Note: the PDK is modified. The flow below ran on IHP SG13G2 with a modified .lib file, in which the cells' delays, pin capacitances and power were randomly rescaled. The results are therefore not those of the original IHP SG13G2. The other PDK files (.lef, .gds, wire RC) are unchanged.

`config.mk`:
```
export PLATFORM = ihp-sg13g2
export DESIGN_NAME = uop_issue_ctrl
export DESIGN_NICKNAME = d
export VERILOG_FILES = /design/src/rtl/uop_pkg.sv /design/src/rtl/uop_result_fifo.sv /design/src/rtl/uop_issue_ctrl.sv
export SDC_FILE = /design/constraint.sdc
export NUM_CORES = 1
export LEC_CHECK = 0
export BUFFER_PORTS_ARGS = -buffer_cell sg13g2_buf_4
export CAP_MARGIN = 20
export CORE_UTILIZATION = 57
export CTS_BUF_LIST = sg13g2_buf_4 sg13g2_buf_8
export DETAILED_ROUTE_END_ITERATION = 10
export LIB_FILES = /design/modified/sg13g2_stdcell_typ_1p20V_25C.lib
export PLACE_DENSITY = 0.83
export SYNTH_ARGS = -nofsm -noshare
export SYNTH_HDL_FRONTEND = slang
export SYNTH_SLANG_ARGS = --single-unit
```
`constraint.sdc`:
```
create_clock -name clk -period 6.94 [get_ports clk]
set_input_delay 1.735 -clock clk [delete_from_list [all_inputs] [get_ports clk]]
set_output_delay 1.735 -clock clk [all_outputs]
set_load 0.01 [all_outputs]
```
`src/rtl/uop_pkg.sv`:
```
// Shared sizing helpers for the uop issue/collection controller and its result FIFO.
package uop_pkg;

    function automatic int unsigned issue_cnt_w(input int unsigned lat);
        return $clog2(lat + 32'd2);
    endfunction

    function automatic int unsigned ptr_w(input int unsigned depth);
        return (depth > 32'd1) ? $clog2(depth) : 32'd1;
    endfunction

endpackage

```
`src/rtl/uop_result_fifo.sv`:
```
// Synchronous result FIFO with a registered head output; pointers wrap modulo DEPTH,
// so non-power-of-two depths are supported.
module uop_result_fifo
    import uop_pkg::*;
#(
    parameter int W     = 32,
    parameter int DEPTH = 4,
    localparam int CNT_W = $clog2(DEPTH + 1)
) (
    input  logic             clk,
    input  logic             rst,
    input  logic             push_i,
    input  logic [W-1:0]     push_data_i,
    input  logic             pop_i,
    output logic             full_o,
    output logic             empty_o,
    output logic [CNT_W-1:0] count_o,
    output logic [W-1:0]     head_o
);

    localparam int PTR_W = ptr_w(DEPTH);

    logic [W-1:0]     mem_q [DEPTH];
    logic [W-1:0]     mem_d [DEPTH];
    logic [PTR_W-1:0] wr_ptr_q, wr_ptr_d;
    logic [PTR_W-1:0] rd_ptr_q, rd_ptr_d;
    logic [CNT_W-1:0] count_q, count_d;
    logic [W-1:0]     head_q;
    logic             push_s, pop_s;

    function automatic logic [PTR_W-1:0] ptr_inc(input logic [PTR_W-1:0] p);
        return (p == PTR_W'(DEPTH - 1)) ? '0 : p + PTR_W'(1);
    endfunction

    assign full_o  = (count_q == CNT_W'(DEPTH));
    assign empty_o = (count_q == '0);
    assign count_o = count_q;
    assign head_o  = head_q;
    assign push_s  = push_i && !full_o;
    assign pop_s   = pop_i && !empty_o;

    // Next-state memory, pointers and occupancy.
    always_comb begin
        mem_d    = mem_q;
        wr_ptr_d = wr_ptr_q;
        rd_ptr_d = rd_ptr_q;
        count_d  = count_q;
        if (push_s) begin
            mem_d[wr_ptr_q] = push_data_i;
            wr_ptr_d        = ptr_inc(wr_ptr_q);
        end else begin
            wr_ptr_d = wr_ptr_q;
        end
        if (pop_s) begin
            rd_ptr_d = ptr_inc(rd_ptr_q);
        end else begin
            rd_ptr_d = rd_ptr_q;
        end
        case ({push_s, pop_s})
            2'b10:   count_d = count_q + CNT_W'(1);
            2'b01:   count_d = count_q - CNT_W'(1);
            default: count_d = count_q;
        endcase
    end

    // Storage and state registers; the head is looked up from the post-update memory so a
    // push into an empty FIFO is visible the very next cycle.
    always_ff @(posedge clk or posedge rst) begin
        if (rst) begin
            for (int i = 0; i < DEPTH; i++) begin
                mem_q[i] <= '0;
            end
            wr_ptr_q <= '0;
            rd_ptr_q <= '0;
            count_q  <= '0;
            head_q   <= '0;
        end else begin
            mem_q    <= mem_d;
            wr_ptr_q <= wr_ptr_d;
            rd_ptr_q <= rd_ptr_d;
            count_q  <= count_d;
            head_q   <= mem_d[rd_ptr_d];
        end
    end

endmodule

```
`src/rtl/uop_issue_ctrl.sv`:
```
// Credit-based issue and in-order collection around a stall-free uop_block.
// Optional tag transport is enabled by defining UOP_ISSUE_TAG_EN.
module uop_issue_ctrl
    import uop_pkg::*;
#(
    parameter int W     = 32,
    parameter int LAT   = 1,
    parameter int DEPTH = 4,
    parameter int TAG_W = 4,
    localparam int SHW   = $clog2(W),
    localparam int INF_W = issue_cnt_w(LAT)
) (
    input  logic             clk,
    input  logic             rst,
    input  logic             in_valid,
    output logic             in_ready,
    input  logic [W-1:0]     in_src,
    input  logic [SHW-1:0]   in_shamt,
    output logic [W-1:0]     blk_src,
    output logic [SHW-1:0]   blk_shamt,
    input  logic [W-1:0]     blk_dst,
    output logic             out_valid,
    input  logic             out_ready,
    output logic [W-1:0]     out_dst,
    output logic [INF_W-1:0] inflight
`ifdef UOP_ISSUE_TAG_EN
    ,
    input  logic [TAG_W-1:0] in_tag,
    output logic [TAG_W-1:0] out_tag
`endif
);

`ifdef UOP_ISSUE_TAG_EN
    localparam int TAG_EN = 1;
`else
    localparam int TAG_EN = 0;
`endif
    localparam int FW    = W + TAG_EN * TAG_W;
    localparam int CNT_W = $clog2(DEPTH + 1);
    localparam int SUM_W = $clog2(DEPTH + LAT + 2) + 1;

    logic [SHW-1:0]   shamt_q, shamt_d;
    logic [INF_W-1:0] inflight_q, inflight_d;
    logic [CNT_W-1:0] fifo_cnt_s;
    logic [SUM_W-1:0] used_s;
    logic [FW-1:0]    push_data_s, head_s;
    logic             fifo_full_s, fifo_empty_s;
    logic             shamt_ok_s, issue_s, cap_s, push_s, pop_s;
`ifdef UOP_ISSUE_TAG_EN
    logic [TAG_W-1:0] cap_tag_s;
`endif

    // Credit counts registered state only, so a same-cycle pop never frees a slot early.
    assign used_s     = SUM_W'(fifo_cnt_s) + SUM_W'(inflight_q);
    assign shamt_ok_s = (inflight_q == '0) || (in_shamt == shamt_q);
    assign in_ready   = (used_s < SUM_W'(DEPTH)) && shamt_ok_s;
    assign issue_s    = in_valid && in_ready;
    assign blk_src    = in_src;
    assign blk_shamt  = (inflight_q == '0) ? in_shamt : shamt_q;
    assign inflight   = inflight_q;

    generate
        if (LAT > 0) begin : g_vsr
            logic [LAT-1:0] vsr_q, vsr_d;

            // Issue marker delay line matching the block pipeline.
            always_comb begin
                vsr_d = LAT'({vsr_q, issue_s});
            end

            // Marker register.
            always_ff @(posedge clk or posedge rst) begin
                if (rst) begin
                    vsr_q <= '0;
                end else begin
                    vsr_q <= vsr_d;
                end
            end

            assign cap_s = vsr_q[LAT-1];
`ifdef UOP_ISSUE_TAG_EN
            logic [TAG_W-1:0] tsr_q [LAT];

            // Tag delay line running alongside the issue markers.
            always_ff @(posedge clk or posedge rst) begin
                if (rst) begin
                    for (int k = 0; k < LAT; k++) begin
                        tsr_q[k] <= '0;
                    end
                end else begin
                    tsr_q[0] <= in_tag;
                    for (int k = 1; k < LAT; k++) begin
                        tsr_q[k] <= tsr_q[k-1];
                    end
                end
            end

            assign cap_tag_s = tsr_q[LAT-1];
`endif
        end else begin : g_no_vsr
            assign cap_s = issue_s;
`ifdef UOP_ISSUE_TAG_EN
            assign cap_tag_s = in_tag;
`endif
        end
    endgenerate

    // In-flight count and the shift amount held while words are in the pipeline.
    always_comb begin
        inflight_d = inflight_q;
        shamt_d    = shamt_q;
        case ({issue_s, cap_s})
            2'b10:   inflight_d = inflight_q + INF_W'(1);
            2'b01:   inflight_d = inflight_q - INF_W'(1);
            default: inflight_d = inflight_q;
        endcase
        if (issue_s) begin
            shamt_d = in_shamt;
        end else begin
            shamt_d = shamt_q;
        end
    end

    // Controller state registers.
    always_ff @(posedge clk or posedge rst) begin
        if (rst) begin
            inflight_q <= '0;
            shamt_q    <= '0;
        end else begin
            inflight_q <= inflight_d;
            shamt_q    <= shamt_d;
        end
    end

`ifdef UOP_ISSUE_TAG_EN
    assign push_data_s = {cap_tag_s, blk_dst};
    assign out_tag     = head_s[FW-1:W];
    assign out_dst     = head_s[W-1:0];
`else
    assign push_data_s = blk_dst;
    assign out_dst     = head_s;
`endif
    assign push_s    = cap_s && !fifo_full_s;
    assign pop_s     = out_valid && out_ready;
    assign out_valid = !fifo_empty_s;

    uop_result_fifo #(
        .W     (FW),
        .DEPTH (DEPTH)
    ) u_fifo (
        .clk         (clk),
        .rst         (rst),
        .push_i      (push_s),
        .push_data_i (push_data_s),
        .pop_i       (pop_s),
        .full_o      (fifo_full_s),
        .empty_o     (fifo_empty_s),
        .count_o     (fifo_cnt_s),
        .head_o      (head_s)
    );

endmodule

```
`ihp-sg13g2_excerpts/config.mk`:
```
# From ihp-sg13g2/config.mk (excerpt)
# A value set with ?= is a default, which the design's own settings replace.
export DONT_USE_CELLS += \
sg13g2_lgcp_1 \
sg13g2_sighold \
sg13g2_slgcp_1 \
sg13g2_dfrbp_2
export CORE_MARGIN ?= 17.5
export PLACE_DENSITY ?= 0.65
export MIN_ROUTING_LAYER    ?= Metal2
export MAX_ROUTING_LAYER    ?= Metal5
```
`ihp-sg13g2_excerpts/tech.lef`:
```
# From ihp-sg13g2/lef/sg13g2_tech.lef (excerpt)
LAYER Metal1
  TYPE ROUTING ;
  DIRECTION HORIZONTAL ;
  PITCH 0.42 ;
  WIDTH 0.16 ;
END Metal1
LAYER Metal2
  TYPE ROUTING ;
  DIRECTION VERTICAL ;
  PITCH 0.48 ;
  WIDTH 0.20 ;
END Metal2
LAYER Metal3
  TYPE ROUTING ;
  DIRECTION HORIZONTAL ;
  PITCH 0.42 ;
  WIDTH 0.20 ;
END Metal3
LAYER Metal4
  TYPE ROUTING ;
  DIRECTION VERTICAL ;
  PITCH 0.48 ;
  WIDTH 0.20 ;
END Metal4
LAYER Metal5
  TYPE ROUTING ;
  DIRECTION HORIZONTAL ;
  PITCH 0.42 ;
  WIDTH 0.20 ;
END Metal5
# From ihp-sg13g2/lef/sg13g2_stdcell.lef (excerpt)
SITE CoreSite
  CLASS CORE ;
  SIZE 0.48 BY 3.78 ;
END CoreSite
```
`ihp-sg13g2_excerpts/setRC.tcl`:
```
# From ihp-sg13g2/setRC.tcl (excerpt)
# kohm/um and pF/um, for estimates until the routed wires are extracted.
set_layer_rc -layer Metal2 -resistance 2.53519E-03 -capacitance 1.69121E-04
set_layer_rc -layer Metal3 -resistance 1.54329E-03 -capacitance 1.82832E-04
set_layer_rc -layer Metal4 -resistance 6.31424E-04 -capacitance 1.66454E-04
set_layer_rc -layer Metal5 -resistance 6.84051E-04 -capacitance 8.57431E-05
set_wire_rc -signal -resistance 2.07259E-03 -capacitance 1.73072E-04
set_wire_rc -clock -resistance 2.48603E-03 -capacitance 1.44812E-04
```
`ihp-sg13g2_excerpts/modified/cells.lib`:
```
/* modified .lib: these are not the original PDK's values */
/* Excerpt of the modified library that the flow read. Cells: for some kinds of gate, the type with
   the most instances after synthesis of run 1. Some cells of the worst setup path after synthesis
   of run 1 are included. Delay tables are given for some arcs of that path, cut to the rows and
   columns near its slews and loads. Where several tables fit an arc's edges, the slowest sets its
   delay; tables that set no delay on this path are left out. Further tables are examples, with
   their first few index points only. Other cells, attributes and tables are omitted. */
/* /design/modified/sg13g2_stdcell_typ_1p20V_25C.lib (modified) */
library (sg13g2_stdcell_typ_1p20V_25C) {
  delay_model : table_lookup;
  capacitive_load_unit (1,pf);
  leakage_power_unit : "1pW";
  time_unit : "1ns";
  voltage_unit : "1V";
  nom_voltage : 1.2;
  power_lut_template (POWER_7x7ds1) {
    variable_1 : input_transition_time;
    variable_2 : total_output_net_capacitance;
  }
  lu_table_template (TIMING_DELAY_7x7ds1) {
    variable_1 : input_net_transition;
    variable_2 : total_output_net_capacitance;
  }
  power_lut_template (passive_POWER_7x1ds1) {
    variable_1 : input_transition_time;
  }
  cell (sg13g2_a21oi_1) {
    area : 9.072;
    cell_leakage_power : 295.351;
    pin (Y) {
      direction : "output";
      function : "!((A1*A2)+B1)";
      max_capacitance : 0.3;
      timing () {
        related_pin : "A1";
        timing_sense : negative_unate;
        timing_type : combinational;
        cell_rise (TIMING_DELAY_7x7ds1) {
          index_1 ("0.0186, 0.0966, 0.174");
          index_2 ("0.001, 0.0234");
          values ( \
            "0.0544158, 0.207295", \
            "0.0842714, 0.244948", \
            "0.100614, 0.276604" \
          );
        }
      }
    }
    pin (A1) {
      direction : "input";
      capacitance : 0.00277281;
    }
    pin (A2) {
      direction : "input";
      capacitance : 0.00280553;
    }
    pin (B1) {
      direction : "input";
      capacitance : 0.00264803;
    }
  }
  cell (sg13g2_and3_1) {
    area : 12.7008;
    cell_leakage_power : 331.456;
    pin (X) {
      direction : "output";
      function : "(A*B*C)";
      max_capacitance : 0.3;
      timing () {
        related_pin : "A";
        timing_sense : positive_unate;
        timing_type : combinational;
        cell_rise (TIMING_DELAY_7x7ds1) {
          index_1 ("0.0186, 0.0966, 0.174");
          index_2 ("0.001, 0.0234, 0.039");
          values ( \
            "0.124962, 0.230056, 0.291165", \
            "0.169163, 0.274967, 0.336476", \
            "0.20134, 0.309278, 0.370817" \
          );
        }
      }
    }
    pin (A) {
      direction : "input";
      capacitance : 0.00213;
    }
    pin (B) {
      direction : "input";
      capacitance : 0.0021121;
    }
    pin (C) {
      direction : "input";
      capacitance : 0.00211888;
    }
  }
  cell (sg13g2_buf_1) {
    area : 7.2576;
    cell_leakage_power : 130.174;
    pin (X) {
      direction : "output";
      function : "A";
      max_capacitance : 0.3;
      timing () {
        related_pin : "A";
        timing_sense : positive_unate;
        timing_type : combinational;
        cell_rise (TIMING_DELAY_7x7ds1) {
          index_1 ("0.0186, 0.0966");
          index_2 ("0.001, 0.0234");
          values ( \
            "0.0641142, 0.148756", \
            "0.107037, 0.192504" \
          );
        }
      }
    }
    pin (A) {
      direction : "input";
      capacitance : 0.0024671;
    }
  }
  cell (sg13g2_dfrbpq_1) {
    area : 48.9888;
    cell_leakage_power : 1301.82;
    pin (Q) {
      direction : "output";
      function : "IQ";
      max_capacitance : 0.3;
      timing () {
        related_pin : "CLK";
        timing_sense : non_unate;
        timing_type : rising_edge;
        cell_rise (TIMING_DELAY_7x7ds1) {
          index_1 ("0.0186, 0.0966, 0.174");
          index_2 ("0.001, 0.0234");
          values ( \
            "0.176633, 0.250358", \
            "0.219088, 0.293463", \
            "0.248094, 0.322332" \
          );
        }
      }
    }
    pin (CLK) {
      direction : "input";
      capacitance : 0.00332362;
      internal_power () {
        rise_power (passive_POWER_7x1ds1) {
          index_1 ("0.0186, 0.0966");
          values ( \
            "0.00927931, 0.00895482" \
          );
        }
      }
    }
    pin (D) {
      direction : "input";
      capacitance : 0.00170354;
    }
    pin (RESET_B) {
      direction : "input";
      capacitance : 0.00610399;
    }
    ff (IQ,IQN) {
      clear : "RESET_B'";
      clocked_on : "CLK";
      next_state : "D";
    }
  }
  cell (sg13g2_inv_1) {
    area : 5.4432;
    cell_leakage_power : 137.347;
    pin (Y) {
      direction : "output";
      function : "!(A)";
      max_capacitance : 0.3;
      timing () {
        related_pin : "A";
        timing_sense : negative_unate;
        timing_type : combinational;
        cell_rise (TIMING_DELAY_7x7ds1) {
          index_1 ("0.0186, 0.0966");
          index_2 ("0.001, 0.0234");
          values ( \
            "0.020976, 0.0865948", \
            "0.0406301, 0.129927" \
          );
        }
      }
    }
    pin (A) {
      direction : "input";
      capacitance : 0.00295347;
    }
  }
  cell (sg13g2_mux2_1) {
    area : 18.144;
    cell_leakage_power : 408.923;
    pin (X) {
      direction : "output";
      function : "(!S*A0)+(S*A1)";
      max_capacitance : 0.3;
      timing () {
        related_pin : "A0";
        timing_sense : positive_unate;
        timing_type : combinational;
        cell_rise (TIMING_DELAY_7x7ds1) {
          index_1 ("0.0186, 0.0966");
          index_2 ("0.001, 0.0234, 0.039");
          values ( \
            "0.0676534, 0.128128, 0.16614", \
            "0.0980647, 0.158824, 0.196918" \
          );
        }
      }
      internal_power () {
        related_pin : "S";
        rise_power (POWER_7x7ds1) {
          index_1 ("0.0186, 0.0966, 0.174");
          index_2 ("0.001, 0.0234, 0.039");
          values ( \
            "0.00753372, 0.00784962, 0.00787244", \
            "0.00745791, 0.00775779, 0.00780626", \
            "0.00743201, 0.00767313, 0.00772425" \
          );
        }
      }
    }
    pin (A0) {
      direction : "input";
      capacitance : 0.00294738;
    }
    pin (A1) {
      direction : "input";
      capacitance : 0.00305769;
    }
    pin (S) {
      direction : "input";
      capacitance : 0.00535333;
    }
  }
  cell (sg13g2_nand2_1) {
    area : 7.2576;
    cell_leakage_power : 129.993;
    pin (Y) {
      direction : "output";
      function : "!(A*B)";
      max_capacitance : 0.3;
    }
    pin (A) {
      direction : "input";
      capacitance : 0.00334768;
    }
    pin (B) {
      direction : "input";
      capacitance : 0.00345462;
    }
  }
  cell (sg13g2_nand3_1) {
    area : 9.072;
    pin (Y) {
      direction : "output";
      function : "!(A*B*C)";
      max_capacitance : 0.3;
      timing () {
        related_pin : "B";
        timing_sense : negative_unate;
        timing_type : combinational;
        cell_fall (TIMING_DELAY_7x7ds1) {
          index_1 ("0.0186, 0.0966, 0.174");
          index_2 ("0.001, 0.0234");
          values ( \
            "0.0767733, 0.271646", \
            "0.114193, 0.321214", \
            "0.138869, 0.36664" \
          );
        }
      }
    }
    pin (A) {
      direction : "input";
      capacitance : 0.00334053;
    }
    pin (B) {
      direction : "input";
      capacitance : 0.00349101;
    }
    pin (C) {
      direction : "input";
      capacitance : 0.00345584;
    }
  }
  cell (sg13g2_nor2_1) {
    area : 7.2576;
    pin (Y) {
      direction : "output";
      function : "!(A+B)";
      max_capacitance : 0.3;
      timing () {
        related_pin : "B";
        timing_sense : negative_unate;
        timing_type : combinational;
        cell_fall (TIMING_DELAY_7x7ds1) {
          index_1 ("0.174, 0.3294");
          index_2 ("0.001, 0.0234");
          values ( \
            "0.0529073, 0.149532", \
            "0.0668031, 0.199392" \
          );
        }
      }
    }
    pin (A) {
      direction : "input";
      capacitance : 0.00325353;
    }
    pin (B) {
      direction : "input";
      capacitance : 0.00312339;
    }
  }
  cell (sg13g2_nor2b_1) {
    area : 9.072;
    cell_leakage_power : 277.45;
    pin (Y) {
      direction : "output";
      function : "!(A+!B_N)";
      max_capacitance : 0.3;
      internal_power () {
        related_pin : "B_N";
        rise_power (POWER_7x7ds1) {
          index_1 ("0.0186, 0.0966, 0.174");
          index_2 ("0.001, 0.0234, 0.039");
          values ( \
            "0.00585023, 0.00607449, 0.00605848", \
            "0.00571664, 0.0060037, 0.00612931", \
            "0.00567193, 0.00593558, 0.00594474" \
          );
        }
      }
    }
    pin (A) {
      direction : "input";
      capacitance : 0.00312812;
    }
    pin (B_N) {
      direction : "input";
      capacitance : 0.00242455;
    }
  }
  cell (sg13g2_nor3_1) {
    area : 9.072;
    pin (Y) {
      direction : "output";
      function : "!(A+B+C)";
      max_capacitance : 0.3;
      timing () {
        related_pin : "B";
        timing_sense : negative_unate;
        timing_type : combinational;
        cell_rise (TIMING_DELAY_7x7ds1) {
          index_1 ("0.0186, 0.0966, 0.174");
          index_2 ("0.001, 0.0234");
          values ( \
            "0.0691889, 0.26206", \
            "0.0935884, 0.289927", \
            "0.10905, 0.315379" \
          );
        }
      }
      timing () {
        related_pin : "C";
        timing_sense : negative_unate;
        timing_type : combinational;
        cell_rise (TIMING_DELAY_7x7ds1) {
          index_1 ("0.0186, 0.0966");
          index_2 ("0.001, 0.0234, 0.039");
          values ( \
            "0.0533209, 0.248226, 0.380741", \
            "0.0775302, 0.27676, 0.409796" \
          );
        }
      }
    }
    pin (A) {
      direction : "input";
      capacitance : 0.00322175;
    }
    pin (B) {
      direction : "input";
      capacitance : 0.00323382;
    }
    pin (C) {
      direction : "input";
      capacitance : 0.00310167;
    }
  }
  cell (sg13g2_o21ai_1) {
    area : 9.072;
    cell_leakage_power : 186.161;
    pin (Y) {
      direction : "output";
      function : "!((A1+A2)*B1)";
      max_capacitance : 0.3;
      timing () {
        related_pin : "A1";
        timing_sense : negative_unate;
        timing_type : combinational;
        cell_rise (TIMING_DELAY_7x7ds1) {
          index_1 ("0.0186, 0.0966");
          index_2 ("0.001, 0.0234, 0.039");
          values ( \
            "0.0661731, 0.221391, 0.327674", \
            "0.0943948, 0.253472, 0.360035" \
          );
        }
      }
    }
    pin (A1) {
      direction : "input";
      capacitance : 0.00370871;
    }
    pin (A2) {
      direction : "input";
      capacitance : 0.00367466;
    }
    pin (B1) {
      direction : "input";
      capacitance : 0.00353059;
    }
  }
  cell (sg13g2_or3_1) {
    area : 12.7008;
    cell_leakage_power : 188.981;
    pin (X) {
      direction : "output";
      function : "(A+B+C)";
      max_capacitance : 0.3;
      timing () {
        related_pin : "A";
        timing_sense : positive_unate;
        timing_type : combinational;
        cell_rise (TIMING_DELAY_7x7ds1) {
          index_1 ("0.0186, 0.0966");
          index_2 ("0.001, 0.0234");
          values ( \
            "0.0936068, 0.191686", \
            "0.152891, 0.251542" \
          );
        }
      }
    }
    pin (A) {
      direction : "input";
      capacitance : 0.00298336;
    }
    pin (B) {
      direction : "input";
      capacitance : 0.00290677;
    }
    pin (C) {
      direction : "input";
      capacitance : 0.00276354;
    }
  }
  cell (sg13g2_xnor2_1) {
    area : 14.5152;
    cell_leakage_power : 249.302;
    pin (Y) {
      direction : "output";
      function : "!(A^B)";
      max_capacitance : 0.3;
      timing () {
        related_pin : "A";
        timing_sense : positive_unate;
        timing_type : combinational;
        when : "B";
        cell_rise (TIMING_DELAY_7x7ds1) {
          index_1 ("0.0186, 0.0966");
          index_2 ("0.001, 0.0234");
          values ( \
            "0.0896975, 0.173311", \
            "0.127809, 0.212634" \
          );
        }
      }
    }
    pin (A) {
      direction : "input";
      capacitance : 0.00567801;
    }
    pin (B) {
      direction : "input";
      capacitance : 0.00513919;
    }
  }
}
```
Results with the modified .lib:
**After elaboration in Yosys (flattened, before gate mapping)**

Cells that the tools add are included.

- Register bits: 175
- Input bits: 73
- Output and inout port bits: 73

- Bitwise logic cells: 2
- Add/subtract/negate cells: 7
- $lt $le $gt $ge: 4
- Eq/ne operators: 8
- Reductions and logical operators: 14
- Mux-type cells: 13

Operators with widths:

| cell | count |
|---|---|
| $bwmux W128 | 1 |
| $mux W128 | 1 |
| $mux W32 | 3 |
| $bmux W32 S2 | 1 |
| $demux W32 S2 | 1 |
| $eq A2 B2 Y1 const B | 4 |
| $logic_and A1 B1 Y1 | 7 |
| $add A2 B1 Y2 const B | 3 |
| $ge A3 B3 Y1 const B | 2 |
| $mux W2 | 3 |
| $not A2 Y3 | 2 |
| $pmux W3 S2 | 1 |
| $eq A5 B5 Y1 | 1 |
| $mux W5 | 1 |
| $add A3 B2 Y4 | 1 |
| $eq A2 B1 Y1 const B | 2 |
| $lt A4 B3 Y1 const B | 1 |
| $pmux W2 S2 | 1 |
| $reduce_bool A2 Y1 | 2 |
| $add A3 B1 Y3 const B | 1 |
| $eq A3 B3 Y1 const B | 1 |
| $logic_not A3 Y1 | 1 |
| $lt A3 B1 Y1 const B | 1 |
| $sub A3 B1 Y3 const B | 1 |
| other kinds (4) | 5 |

**Logic depth before layout (Yosys ltp)**

Gate-level depths: netlist of run 1.

- Word-level depth: 10
- Mapped depth: 8
- Gate-level depth less buffers: 5

**Cells and area by module**

A second synthesis of run 1 with hierarchy kept.

- Cell total of the unflattened synthesis: 738
- Area total of the unflattened synthesis: 15168.3 µm²

Modules (own cells, without submodules):

| module | seq. area each (µm²) | area an instance (µm²) | times used | cells an instance |
|---|---|---|---|---|
| uop_result_fifo | 8181.1 | 13999.9 | 1 | 656 |
| uop_issue_ctrl | 391.9 | 1168.4 | 1 | 82 |

**Worst setup path after synthesis of run 1**

OpenSTA, ideal clock, no wires.

- Kind: input to output
- Start: in in_shamt[1]
- End: out in_ready
- Stages: 5
- Path buffers: 0
- Data required time: 5.205 ns
- Path slack: 2.807 ns
- Data arrival time: 2.398 ns
- Path through: xnor2_1 -> nand3_1 -> nor3_1 -> nor2_1 -> nor3_1

- Longest elaborated chain between the ends: 3

RTL lines:

| element | RTL line | source |
|---|---|---|
| start, declared | uop_issue_ctrl.sv:18 | `input logic [SHW-1:0] in_shamt,` |
| $eq A5 B5 Y1 | uop_issue_ctrl.sv:55 | `assign shamt_ok_s = (inflight_q == '0) \|\| (in_shamt == shamt_q);` |
| $logic_or A1 B1 Y1 | uop_issue_ctrl.sv:55 |  |
| $logic_and A1 B1 Y1 | uop_issue_ctrl.sv:56 | `assign in_ready = (used_s < SUM_W'(DEPTH)) && shamt_ok_s;` |
| end, declared | uop_issue_ctrl.sv:16 | `output logic in_ready,` |

Every way passes these cells.

**Final worst setup path of run 1**

Same ends and word-level chain as after synthesis.

**The excerpt's cells in the synthesized netlist of run 1**

Cells by type:

| cell | count | total area (µm²) |
|---|---|---|
| dfrbpq_1 | 175 | 8573.0 |
| mux2_1 | 108 | 1959.6 |
| nor2b_1 | 71 | 644.1 |
| buf_1 | 43 | 312.1 |
| o21ai_1 | 42 | 381.0 |
| nand2_1 | 40 | 290.3 |
| nor2_1 | 40 | 290.3 |
| nand3_1 | 35 | 317.5 |
| and3_1 | 32 | 406.4 |
| a21oi_1 | 6 | 54.4 |
| inv_1 | 6 | 32.7 |
| xnor2_1 | 5 | 72.6 |
| nor3_1 | 3 | 27.2 |
| or3_1 | 1 | 12.7 |
| other types (16) | 99 | 1409.8 |
| all cells | 706 | 14783.7 |

**Cell delays on the worst setup path before layout of run 1**

OpenSTA, ideal clock, no wires.

- Kind: input to output
- Arrival at the input port: 1.7350 ns

Arcs:

| cell | pins | edge in and out | input transition (ns) | fanout | load (pF) | arc delay (ns) | output arrival (ns) |
|---|---|---|---|---|---|---|---|
| xnor2_1 | A->Y | rise->rise | 0.0000 | 1 | 0.0036 | 0.0903 | 1.8253 |
| nand3_1 | B->Y | rise->fall | 0.0825 | 1 | 0.0030 | 0.1259 | 1.9512 |
| nor3_1 | C->Y | fall->rise | 0.0871 | 5 | 0.0168 | 0.2149 | 2.1661 |
| nor2_1 | B->Y | rise->fall | 0.2402 | 1 | 0.0032 | 0.0700 | 2.2362 |
| nor3_1 | B->Y | fall->rise | 0.0654 | 1 | 0.0100 | 0.1622 | 2.3983 |

- Data arrival time: 2.3983 ns
- Data required time: 5.2050 ns
- Path slack: 2.8067 ns

Results with the modified .lib:
==> flow_summary.json, run 1 <==
{
  "core_um2": 25450,
  "fin_nets": 904,
  "metal4_usage_pct": 0.3118,
  "hold_path_class": "reg -> reg",
  "cts_setup_buffers": 0,
  "cap_viol_max_count": 0,
  "via_per_inst": 6.848,
  "setup-violations-final": 0,
  "cts_sinks": 175,
  "synth_cells": 706,
  "cts_inserted_buffers": 49,
  "yosys.area.top_type": "dfrbpq_1",
  "route.detailed.drc": 0,
  "synthDistinctLibCells": 30,
  "dr_wl_metal3_um": 12180,
  "post_dp_cell_area_um2": 15780,
  "start_util_pct": 58.08,
  "p_sw_share_pct": 25.01,
  "netlist_area_um2": 14780,
  "finalWorstSetupSlack_ns": 2.440,
  "htreeDepth": 5,
  "min_from": "u_fifo.mem_q[86]",
  "run_status": "finished with violations",
  "grt_use_metal3_pct": 15.09,
  "hold_slack_ns": 0.3368,
  "dieHeight_um": 196.0,
  "drive_gt1_share_pct": 19.31,
  "dpl.hpwl_um": 19850,
  "drv_fanout": 1,
  "worst_pin_slew_ns": 0.7154,
  "drtAntennaViolNets": 0,
  "gp_congestion": 0.5057,
  "first_pass_iters": 5,
  "power_frac_seq_pct": 47.3,
  "final_area_um2": 17010,
  "startpoint_type": "input pin",
  "die_area_um2": 38430,
  "clk_latency_ns": 0.43,
  "slew-limit-headroom_pct": 71.47,
  "syn2layout_area_growth_pct": 15.08,
  "io_pins": 146,
  "violations": "max-fanout violations",
  "tap_cells": 0,
  "synth.top_cell.area_share_pct": 57.99,
  "rsz0062_at_grt": "false",
  "grt_max_degree": 17,
  "synth-seq-cells": 175,
  "p_sw_mw": 0.8591,
  "post_cts_resized": 0,
  "cts_max_path_buffers": 3,
  "wirelength_metal2_um": 14440,
  "vias": 5780,
  "worst_setup_path_end_kind": "primary output",
  "grt_pass1_vias": 6111,
  "metal2_usage_pct": 24.82,
  "synth_area_leaders": "dfrbpq_1 (58%), mux2_1 (13%), nor4_2 (4.4%)",
  "required_ns": 5.20,
  "rows": 42,
  "cellLeakagePower_nw": 1515,
  "critPathKind": "in -> out",
  "yosysSeqAreaShare_pct": 57.99,
  "clkSlewWorstSetupHoldPaths_ns": 0.04,
  "cts_hold_buf": 0,
  "clk_root_buffer_cell": "buf_8",
  "busiest_layer": "Metal2",
  "diodes": 0,
  "powerDensity_nw_per_um2": 201.9,
  "synthFlopType": "dfrbpq_1",
  "grt_pass1_wl_um": 43820,
  "pwr-share-clk_pct": 24.7,
  "final.setup_skew_ns": 0.01159,
  "finalHoldViolCount": 0,
  "drt_iter0_drc": 390,
  "cp-startpoint": "in_shamt[1]",
  "port_buffers": 81,
  "overflow": 0,
  "antenna_found_initial": 0,
  "syn_nets": 779,
  "ir_drop_v": 0.002373,
  "yosysMostFrequentCell": "dfrbpq_1",
  "dr_wl_metal4_um": 1131,
  "combinationalPowerShare_pct": 28.0,
  "p_int_mw": 2.575,
  "slew_viol_final": 0,
  "cp_max_fo": 5,
  "fmax_mhz": 222.2,
  "post_drt_wl_per_cell_um": 32.90,
  "crit_arrival_ns": 2.76,
  "place_ws_ns": 2.412,
  "finalSetupTns_ns": 0,
  "finalCritPeriodShare_pct": 64.84,
  "syn_area_per_cell_um2": 20.94,
  "final.min_clock_period_ns": 4.500,
  "r2r_start": "cap_s",
  "p_total_mw": 3.436,
  "wl_um": 27770,
  "die_w_um": 196.0,
  "synth_warnings": 1,
  "yosys-top-cells-count": "dfrbpq_1 (175), mux2_1 (108), nor2b_1 (71)",
  "tritoncts": "built",
  "grt_use_total_pct": 9.777
}
==> worst max-delay path, stage by stage <==
cell and delay [ns]:
buf_4 0.09, xnor2_1 0.12, nand3_1 0.15, nor3_1 0.27, nor2_1 0.08, nor3_1 0.14, buf_4 0.17
==> power groups by stage <==
stage               logic [mW]  registers, mW  clock network [mW]
floorplan                0.700           1.63                   0
global placement         0.929           1.63                   0
CTS                      0.967           1.63               0.850
finish                   0.963           1.62               0.849
detailed placement       0.954           1.64                   0
global route              1.05           1.64               0.895
==> flip-flops by register name, indices dropped and copies added, names as in the netlist <==
register,count
cap_s,1
inflight,2
shamt_q,5
u_fifo.count_o,3
u_fifo.head_o,32
u_fifo.mem_q,128
u_fifo.rd_ptr_q,2
u_fifo.wr_ptr_q,2
==> layout by cell type (no fill, tap or decap), drive strengths merged <==
cell type / Yosys / layout
nand3b: 4 / 4
inv: 6 / 21
nand2: 40 / 40
nor4: 33 / 33
xnor2: 5 / 5
xor2: 3 / 3
or3: 1 / 1
nand4: 3 / 3
nand2b: 4 / 4
and2: 3 / 3
a221oi: 1 / 1
and3: 32 / 32
nor3: 4 / 4
dfrbpq: 175 / 175
o21ai: 42 / 42
a21o: 2 / 2
a21oi: 6 / 6
nor2: 42 / 42
buf: 84 / 207
and4: 1 / 1
a22oi: 1 / 1
nand3: 35 / 35
nor2b: 71 / 71
mux2: 108 / 108
==> cell type report <==
cell class / instances / area, um^2
sequential: 175 / 8573
inverter: 6 / 32.66
fill: 1149 / 8439
clock inverter: 15 / 81.65
clock buffer: 49 / 1156
timing repair buffer: 158 / 1735
multi-input combinational: 441 / 5436
==> stage by stage <==
step           std cells  util (%)
6_report             844     66.84
2_1_floorplan        706         -
3_3_place_gp         780     61.98
5_1_grt              844     66.84
3_5_place_dp         780     61.98
4_1_cts              844     66.84
==> path summary, 6_finish.rpt <==
path / to / slack (ns) / cells after the start
max: in_ready / 2.44 / 7
min: u_fifo.mem_q[86] / 0.34 / 1
max reg2reg: u_fifo.head_o[1] / 4.25 / 9
min reg2reg: u_fifo.mem_q[86] / 0.34 / 1
max in group asynchronous: u_fifo.mem_q[122] / 3.63 / 6
min in group asynchronous: u_fifo.head_o[13] / 1.76 / 2
==> kinds of logic after synthesis <==
kind of cell    share of synthesized area, %
buf+inv                                5.241
flops                                  57.99
xor+xnor                              0.7855
simple gates                           19.44
compound gates                         3.289
mux                                    13.25
==> routing by layer <==
layer	vias to the layer above	share of wire, %
Metal1	2808	-
Metal2	2793	52
Metal3	177	44
Metal4	2	4.1
Metal5	-	0.036
(Power assumes the default switching activity.)
==> run 2, diff against run 1 <==
--- a/config.mk
+++ b/config.mk
@@ -5,13 +5,14 @@
 export SDC_FILE = /design/constraint.sdc
 export NUM_CORES = 1
 export LEC_CHECK = 0
+export ABC_AREA = 1
 export BUFFER_PORTS_ARGS = -buffer_cell sg13g2_buf_4
 export CAP_MARGIN = 20
-export CORE_UTILIZATION = 57
+export CORE_UTILIZATION = 52
 export CTS_BUF_LIST = sg13g2_buf_4 sg13g2_buf_8
 export DETAILED_ROUTE_END_ITERATION = 10
 export LIB_FILES = /design/modified/sg13g2_stdcell_typ_1p20V_25C.lib
-export PLACE_DENSITY = 0.83
+export PLACE_DENSITY = 0.79
 export SYNTH_ARGS = -nofsm -noshare
 export SYNTH_HDL_FRONTEND = slang
 export SYNTH_SLANG_ARGS = --single-unit
==> constraint.sdc (replaced) <==
create_clock -name clk -period 3.88 [get_ports clk]
set_input_delay 0.97 -clock clk [delete_from_list [all_inputs] [get_ports clk]]
set_output_delay 0.97 -clock clk [all_outputs]
set_load 0.01 [all_outputs]
Results with the modified .lib:
==> flow_summary.json, run 2 <==
{
  "synth_comb_area_leader": "compound AO/OA/AOI/OAI gates",
  "ir_drop_v": 0.003820,
  "clkSlewWorstSetupHoldPaths_ns": 0.04,
  "syn_nets": 1010,
  "crit_arrival_ns": 1.73,
  "worst_pin_slew_ns": 0.4756,
  "yosys-top-cells-count": "dfrbpq_1 (175), inv_1 (147), nor2_1 (134)",
  "synthFlopType": "dfrbpq_1",
  "vias": 6278,
  "finalNonFillerCells": 1096,
  "start_util_pct": 53.05,
  "cts_setup_buffers": 0,
  "htreeDepth": 5,
  "place_ws_ns": 1.168,
  "dpl.hpwl_um": 18910,
  "rows": 45,
  "cts_hold_buf": 0,
  "core_um2": 29390,
  "synth_mux_area_share_pct": 0,
  "critPathKind": "in -> out",
  "cap_viol_max_count": 0,
  "netlist_area_um2": 15590,
  "clk_latency_ns": 0.42,
  "diodes": 0,
  "grt_pass1_wl_um": 41430,
  "largest_register_ffs": 128,
  "post_cts_resized": 0,
  "dp.cells": 1032,
  "finalWorstSetupSlack_ns": 1.177,
  "run_status": "finished with violations",
  "required_ns": 2.91,
  "first_pass_iters": 4,
  "syn2layout_area_growth_pct": 11.96,
  "slew_viol_final": 0,
  "synthXorXnorAreaFrac_pct": 0.5585,
  "yosysMostFrequentCell": "dfrbpq_1",
  "finalHoldViolCount": 0,
  "final.min_clock_period_ns": 2.703,
  "violations": "max-fanout violations",
  "regMostFlops": "u_fifo.mem_q",
  "final.setup_skew_ns": 0.006644,
  "via_per_inst": 5.728,
  "rsz0062_at_grt": "false",
  "cts_inserted_buffers": 49,
  "cp_max_fo": 3,
  "antenna_found_initial": 0,
  "synth_cells": 937,
  "cts_sinks": 175,
  "worst_setup_path_end_kind": "primary output",
  "grt_max_degree": 17,
  "fillers": 1526,
  "cellLeakagePower_nw": 2054,
  "yosysSeqAreaShare_pct": 54.98,
  "die_w_um": 208.2,
  "slew-limit-headroom_pct": 81.03,
  "powerDensity_nw_per_um2": 324.4,
  "startpoint_type": "input pin",
  "drive_gt1_share_pct": 18.43,
  "io_pins": 146,
  "grt_pass1_vias": 6562,
  "layout_commonest_cell": "dfrbpq_1",
  "die_area_um2": 43330,
  "port_buffers": 81,
  "drt_iter0_drc": 266,
  "synthDistinctLibCells": 24,
  "clk_root_buffer_cell": "buf_8",
  "tap_cells": 0,
  "route.detailed.drc": 0,
  "drtAntennaViolNets": 0,
  "gp_congestion": 0.4986,
  "synth-seq-cells": 175,
  "cts_max_path_buffers": 3,
  "grt_use_total_pct": 8.112,
  "hold_path_class": "reg -> reg",
  "yosys.area.top_type": "dfrbpq_1",
  "setup-violations-final": 0,
  "final_cell_mix": "dfrbpq_1 (175), inv_1 (161), nor2_1 (134)",
  "synth-compound-area-share_pct": 15.79,
  "synth_warnings": 1,
  "post-route-util_pct": 59.40,
  "syn_area_per_cell_um2": 16.64,
  "tritoncts": "built",
  "dieHeight_um": 208.2,
  "finalSetupTns_ns": 0,
  "drv_fanout": 1,
  "overflow": 0,
  "finalCritPeriodShare_pct": 69.66,
  "fin_nets": 1156,
  "fmax_mhz": 370.0,
  "post_drt_wl_per_cell_um": 23.29,
  "synth-simple-area-share_pct": 15.16,
  "wl_um": 25530,
  "synth.top_cell.area_share_pct": 54.98,
  "synth_area_leaders": "dfrbpq_1 (55%), nor2b_1 (7.6%), nor2_1 (6.2%)"
}
-- run 2: cell types whose count changed in the layout (fill, tap and decap cells not counted), sizes merged, moves of 32 or more --
cell	previous run	this run
nand2	40	3
inv	21	167
mux2	108	0
o21ai	42	97
nand3	35	0
nor2b	71	131
and3	32	0
a21oi	6	141
nor2	42	137
nor4	33	1
-- run 2: worst paths after layout --
check / start / endpoint / slack (ns) / cells after the start
max in group asynchronous: rst / u_fifo.mem_q[79] / 2.00 / 5
min in group asynchronous: rst / u_fifo.mem_q[121] / 0.88 / 2
max reg2reg: u_fifo.count_o[1] / u_fifo.head_o[6] / 1.60 / 12
max: in_shamt[3] / in_ready / 1.18 / 8
min: shamt_q[2] / shamt_q[2] / 0.36 / 2
min reg2reg: shamt_q[2] / shamt_q[2] / 0.36 / 2
-- run 2: power by group --
part	internal [mW]	total (mW)	switching, mW
combinational	0.617	1.47	0.849
sequential	2.59	2.70	0.111
clock	0.918	1.50	0.576
total	4.13	5.66	1.54
-- run 2: stage by stage --
| stage | total power [mW] | area, um^2 | hold slack, ns |
|---|---|---|---|
| global route | 5.953 | 17460 | 0.3905 |
| CTS | 5.688 | 17460 | 0.3700 |
| floorplan | 3.864 | 15590 | 0.3332 |
| finish | 5.664 | 17460 | 0.3624 |
| global placement | 4.145 | 16220 | 0.3479 |
| detailed placement | 4.187 | 16220 | 0.3574 |
-- run 2: cells by family (layout without fill, tap and decap cells) --
kind of cell / after synthesis / after routing
buf+inv: 234 / 393
simple gates: 282 / 282
compound gates: 240 / 240
xor+xnor: 6 / 6
flops: 175 / 175
-- run 2: area by class of cell --
type                       count  area [um^2]  share of cell area, %
multi-input combinational    528         4913                  28.14
clock inverter                15        81.65                 0.4677
sequential                   175         8573                  49.11
inverter                     152        852.8                  4.885
timing repair buffer         177         1882                  10.78
clock buffer                  49         1156                  6.620
-- run 2: metal layers --
metal | part of all wire (%) | GRT usage (%) | vias to the layer above | wire (um)
Metal3 | 43 | 12.47 | 118 | 11000
Metal2 | 54 | 20.57 | 2801 | 13700
Metal4 | 3.2 | 0.2562 | 2 | 826
Metal5 | 0.024 | 0 | - | 6
Metal1 | - | - | 3357 | -
-- run 2: worst max-delay path, cell delays in order --
cell,delay [ns]
buf_4,0.09
inv_1,0.06
nor2_1,0.07
nor2_1,0.04
nor3_1,0.12
a21oi_1,0.16
nor2_1,0.09
buf_4,0.15
==> run 3, diff against run 2 <==
--- a/config.mk
+++ b/config.mk
@@ -5,14 +5,14 @@
 export SDC_FILE = /design/constraint.sdc
 export NUM_CORES = 1
 export LEC_CHECK = 0
-export ABC_AREA = 1
+export ABC_AREA = 0
 export BUFFER_PORTS_ARGS = -buffer_cell sg13g2_buf_4
 export CAP_MARGIN = 20
-export CORE_UTILIZATION = 52
+export CORE_UTILIZATION = 57
 export CTS_BUF_LIST = sg13g2_buf_4 sg13g2_buf_8
 export DETAILED_ROUTE_END_ITERATION = 10
 export LIB_FILES = /design/modified/sg13g2_stdcell_typ_1p20V_25C.lib
-export PLACE_DENSITY = 0.79
+export PLACE_DENSITY = 0.83
 export SYNTH_ARGS = -nofsm -noshare
 export SYNTH_HDL_FRONTEND = slang
 export SYNTH_SLANG_ARGS = --single-unit
==> constraint.sdc (replaced) <==
create_clock -name clk -period 2.52 [get_ports clk]
set_input_delay 0.63 -clock clk [delete_from_list [all_inputs] [get_ports clk]]
set_output_delay 0.63 -clock clk [all_outputs]
set_load 0.01 [all_outputs]
Results with the modified .lib:
==> flow_summary.json, run 3 (synthesis results as in run 1) <==
{
  "ir_drop_v": 0.004063,
  "cp_max_fo": 3,
  "hold_path_class": "reg -> reg",
  "route.detailed.drc": 0,
  "wl_um": 27080,
  "die_w_um": 196.0,
  "drv_fanout": 1,
  "worst_pin_slew_ns": 0.6681,
  "slew_viol_final": 0,
  "cts_setup_buffers": 0,
  "grt_use_total_pct": 9.527,
  "largest_register_ffs": 128,
  "port_buffers": 81,
  "cts_hold_buf": 0,
  "finalHoldViolCount": 0,
  "tap_cells": 0,
  "finalSetupTns_ns": 0,
  "startpoint_type": "input pin",
  "cts_inserted_buffers": 49,
  "grt_pass1_wl_um": 42520,
  "cap_viol_max_count": 0,
  "rsz0062_at_grt": "false",
  "syn2layout_area_growth_pct": 15.94,
  "post_drt_wl_per_cell_um": 31.82,
  "gp_congestion": 0.5099,
  "worst_setup_path_end_kind": "primary output",
  "grt_pass1_vias": 6187,
  "clk_root_buffer_cell": "buf_8",
  "rows": 42,
  "slew-limit-headroom_pct": 73.35,
  "fin_nets": 911,
  "core_um2": 25450,
  "final.min_clock_period_ns": 2.157,
  "grt_max_degree": 17,
  "post_dp_cell_area_um2": 15900,
  "diodes": 0,
  "htreeDepth": 5,
  "dpl.hpwl_um": 19410,
  "clk_latency_ns": 0.43,
  "vias": 5669,
  "via_per_inst": 6.662,
  "drt_iter0_drc": 328,
  "run_status": "finished with violations",
  "cellLeakagePower_nw": 1521,
  "start_util_pct": 58.08,
  "setup-violations-final": 0,
  "fillers": 1097,
  "powerDensity_nw_per_um2": 550.3,
  "layout_commonest_cell": "dfrbpq_1",
  "die_area_um2": 38430,
  "cpPeakStageDelay_ns": 0.17,
  "p_total_mw": 9.432,
  "crit_arrival_ns": 1.53,
  "cts_sinks": 175,
  "first_pass_iters": 4,
  "cts_max_path_buffers": 3,
  "dieHeight_um": 196.0,
  "tritoncts": "built",
  "final.setup_skew_ns": 0.01377,
  "io_pins": 146,
  "regMostFlops": "u_fifo.mem_q",
  "post_cts_resized": 0,
  "antenna_found_initial": 0,
  "drive_gt1_share_pct": 21.03,
  "fmax_mhz": 463.6,
  "finalNonFillerCells": 851,
  "critPathKind": "in -> out",
  "violations": "max-fanout violations",
  "required_ns": 1.89,
  "dp.cells": 787,
  "final_area_um2": 17140,
  "finalCritPeriodShare_pct": 85.59,
  "drtAntennaViolNets": 0,
  "final_cell_mix": "dfrbpq_1 (175), mux2_1 (108), buf_4 (81)",
  "cp_slowest_cell": "nand3_1",
  "overflow": 0,
  "crit_chain": "buf_4 > xnor2_1 > nand3_1 > nor3_1 > nor2_1 > nor3_1 > buf_4",
  "clkSlewWorstSetupHoldPaths_ns": 0.03
}
run 3: power by group:
part | internal, mW | switching (mW)
clock network | 1.41 | 0.906
logic | 1.45 | 1.19
registers | 4.23 | 0.239
run 3: final timing paths:
check	from	endpoint	slack [ns]	depth (start not counted)
worst min register to register	u_fifo.mem_q[13]	u_fifo.mem_q[13]	0.34	1
max in group asynchronous	rst	u_fifo.head_o[10]	1.24	5
worst max register to register	cap_s	u_fifo.head_o[7]	0.53	7
worst min-delay path	u_fifo.mem_q[13]	u_fifo.mem_q[13]	0.34	1
min in group asynchronous	rst	u_fifo.mem_q[48]	0.46	2
worst max-delay path	in_shamt[1]	in_ready	0.36	7
run 3: worst max-delay path, delay by kind of cell:
kind / cells / cell delay, ns
buffers and inverters: 2 / 0.27
xor gates and xnor gates: 1 / 0.12
and+or+nand+nor: 4 / 0.52
run 3: stage by stage:
| step | hold WS, ns | utilization, % | setup slack (ns) |
|---|---|---|---|
| after global placement | 0.3229 | 62.48 | 0.4158 |
| after detailed placement | 0.3243 | 62.48 | 0.3539 |
| after CTS | 0.3388 | 67.34 | 0.3292 |
| after floorplan | 0.3135 | - | 0.5967 |
| final | 0.3357 | 67.34 | 0.3631 |
| after global routing | 0.3475 | 67.34 | 0.2330 |
run 3: cell type report:
type                            instances  area (um^2)  share of cell area (%)
Sequential cell                       175         8573                   50.02
Inverter                                6        38.10                  0.2223
Clock buffer                           49         1156                   6.743
Timing Repair Buffer                  165         1856                   10.83
Multi-Input combinational cell        441         5436                   31.71
Clock inverter                         15        81.65                  0.4763
run 3: per-layer routing:
layer   up-vias  share of wire, %  wire (um)  GRT usage, %
Metal5        -                 0          0             0
Metal4        0               3.9       1065        0.6467
Metal3      161                43      11530         14.41
Metal2     2690                53      14480         24.22
Metal1     2818                 -          -             -
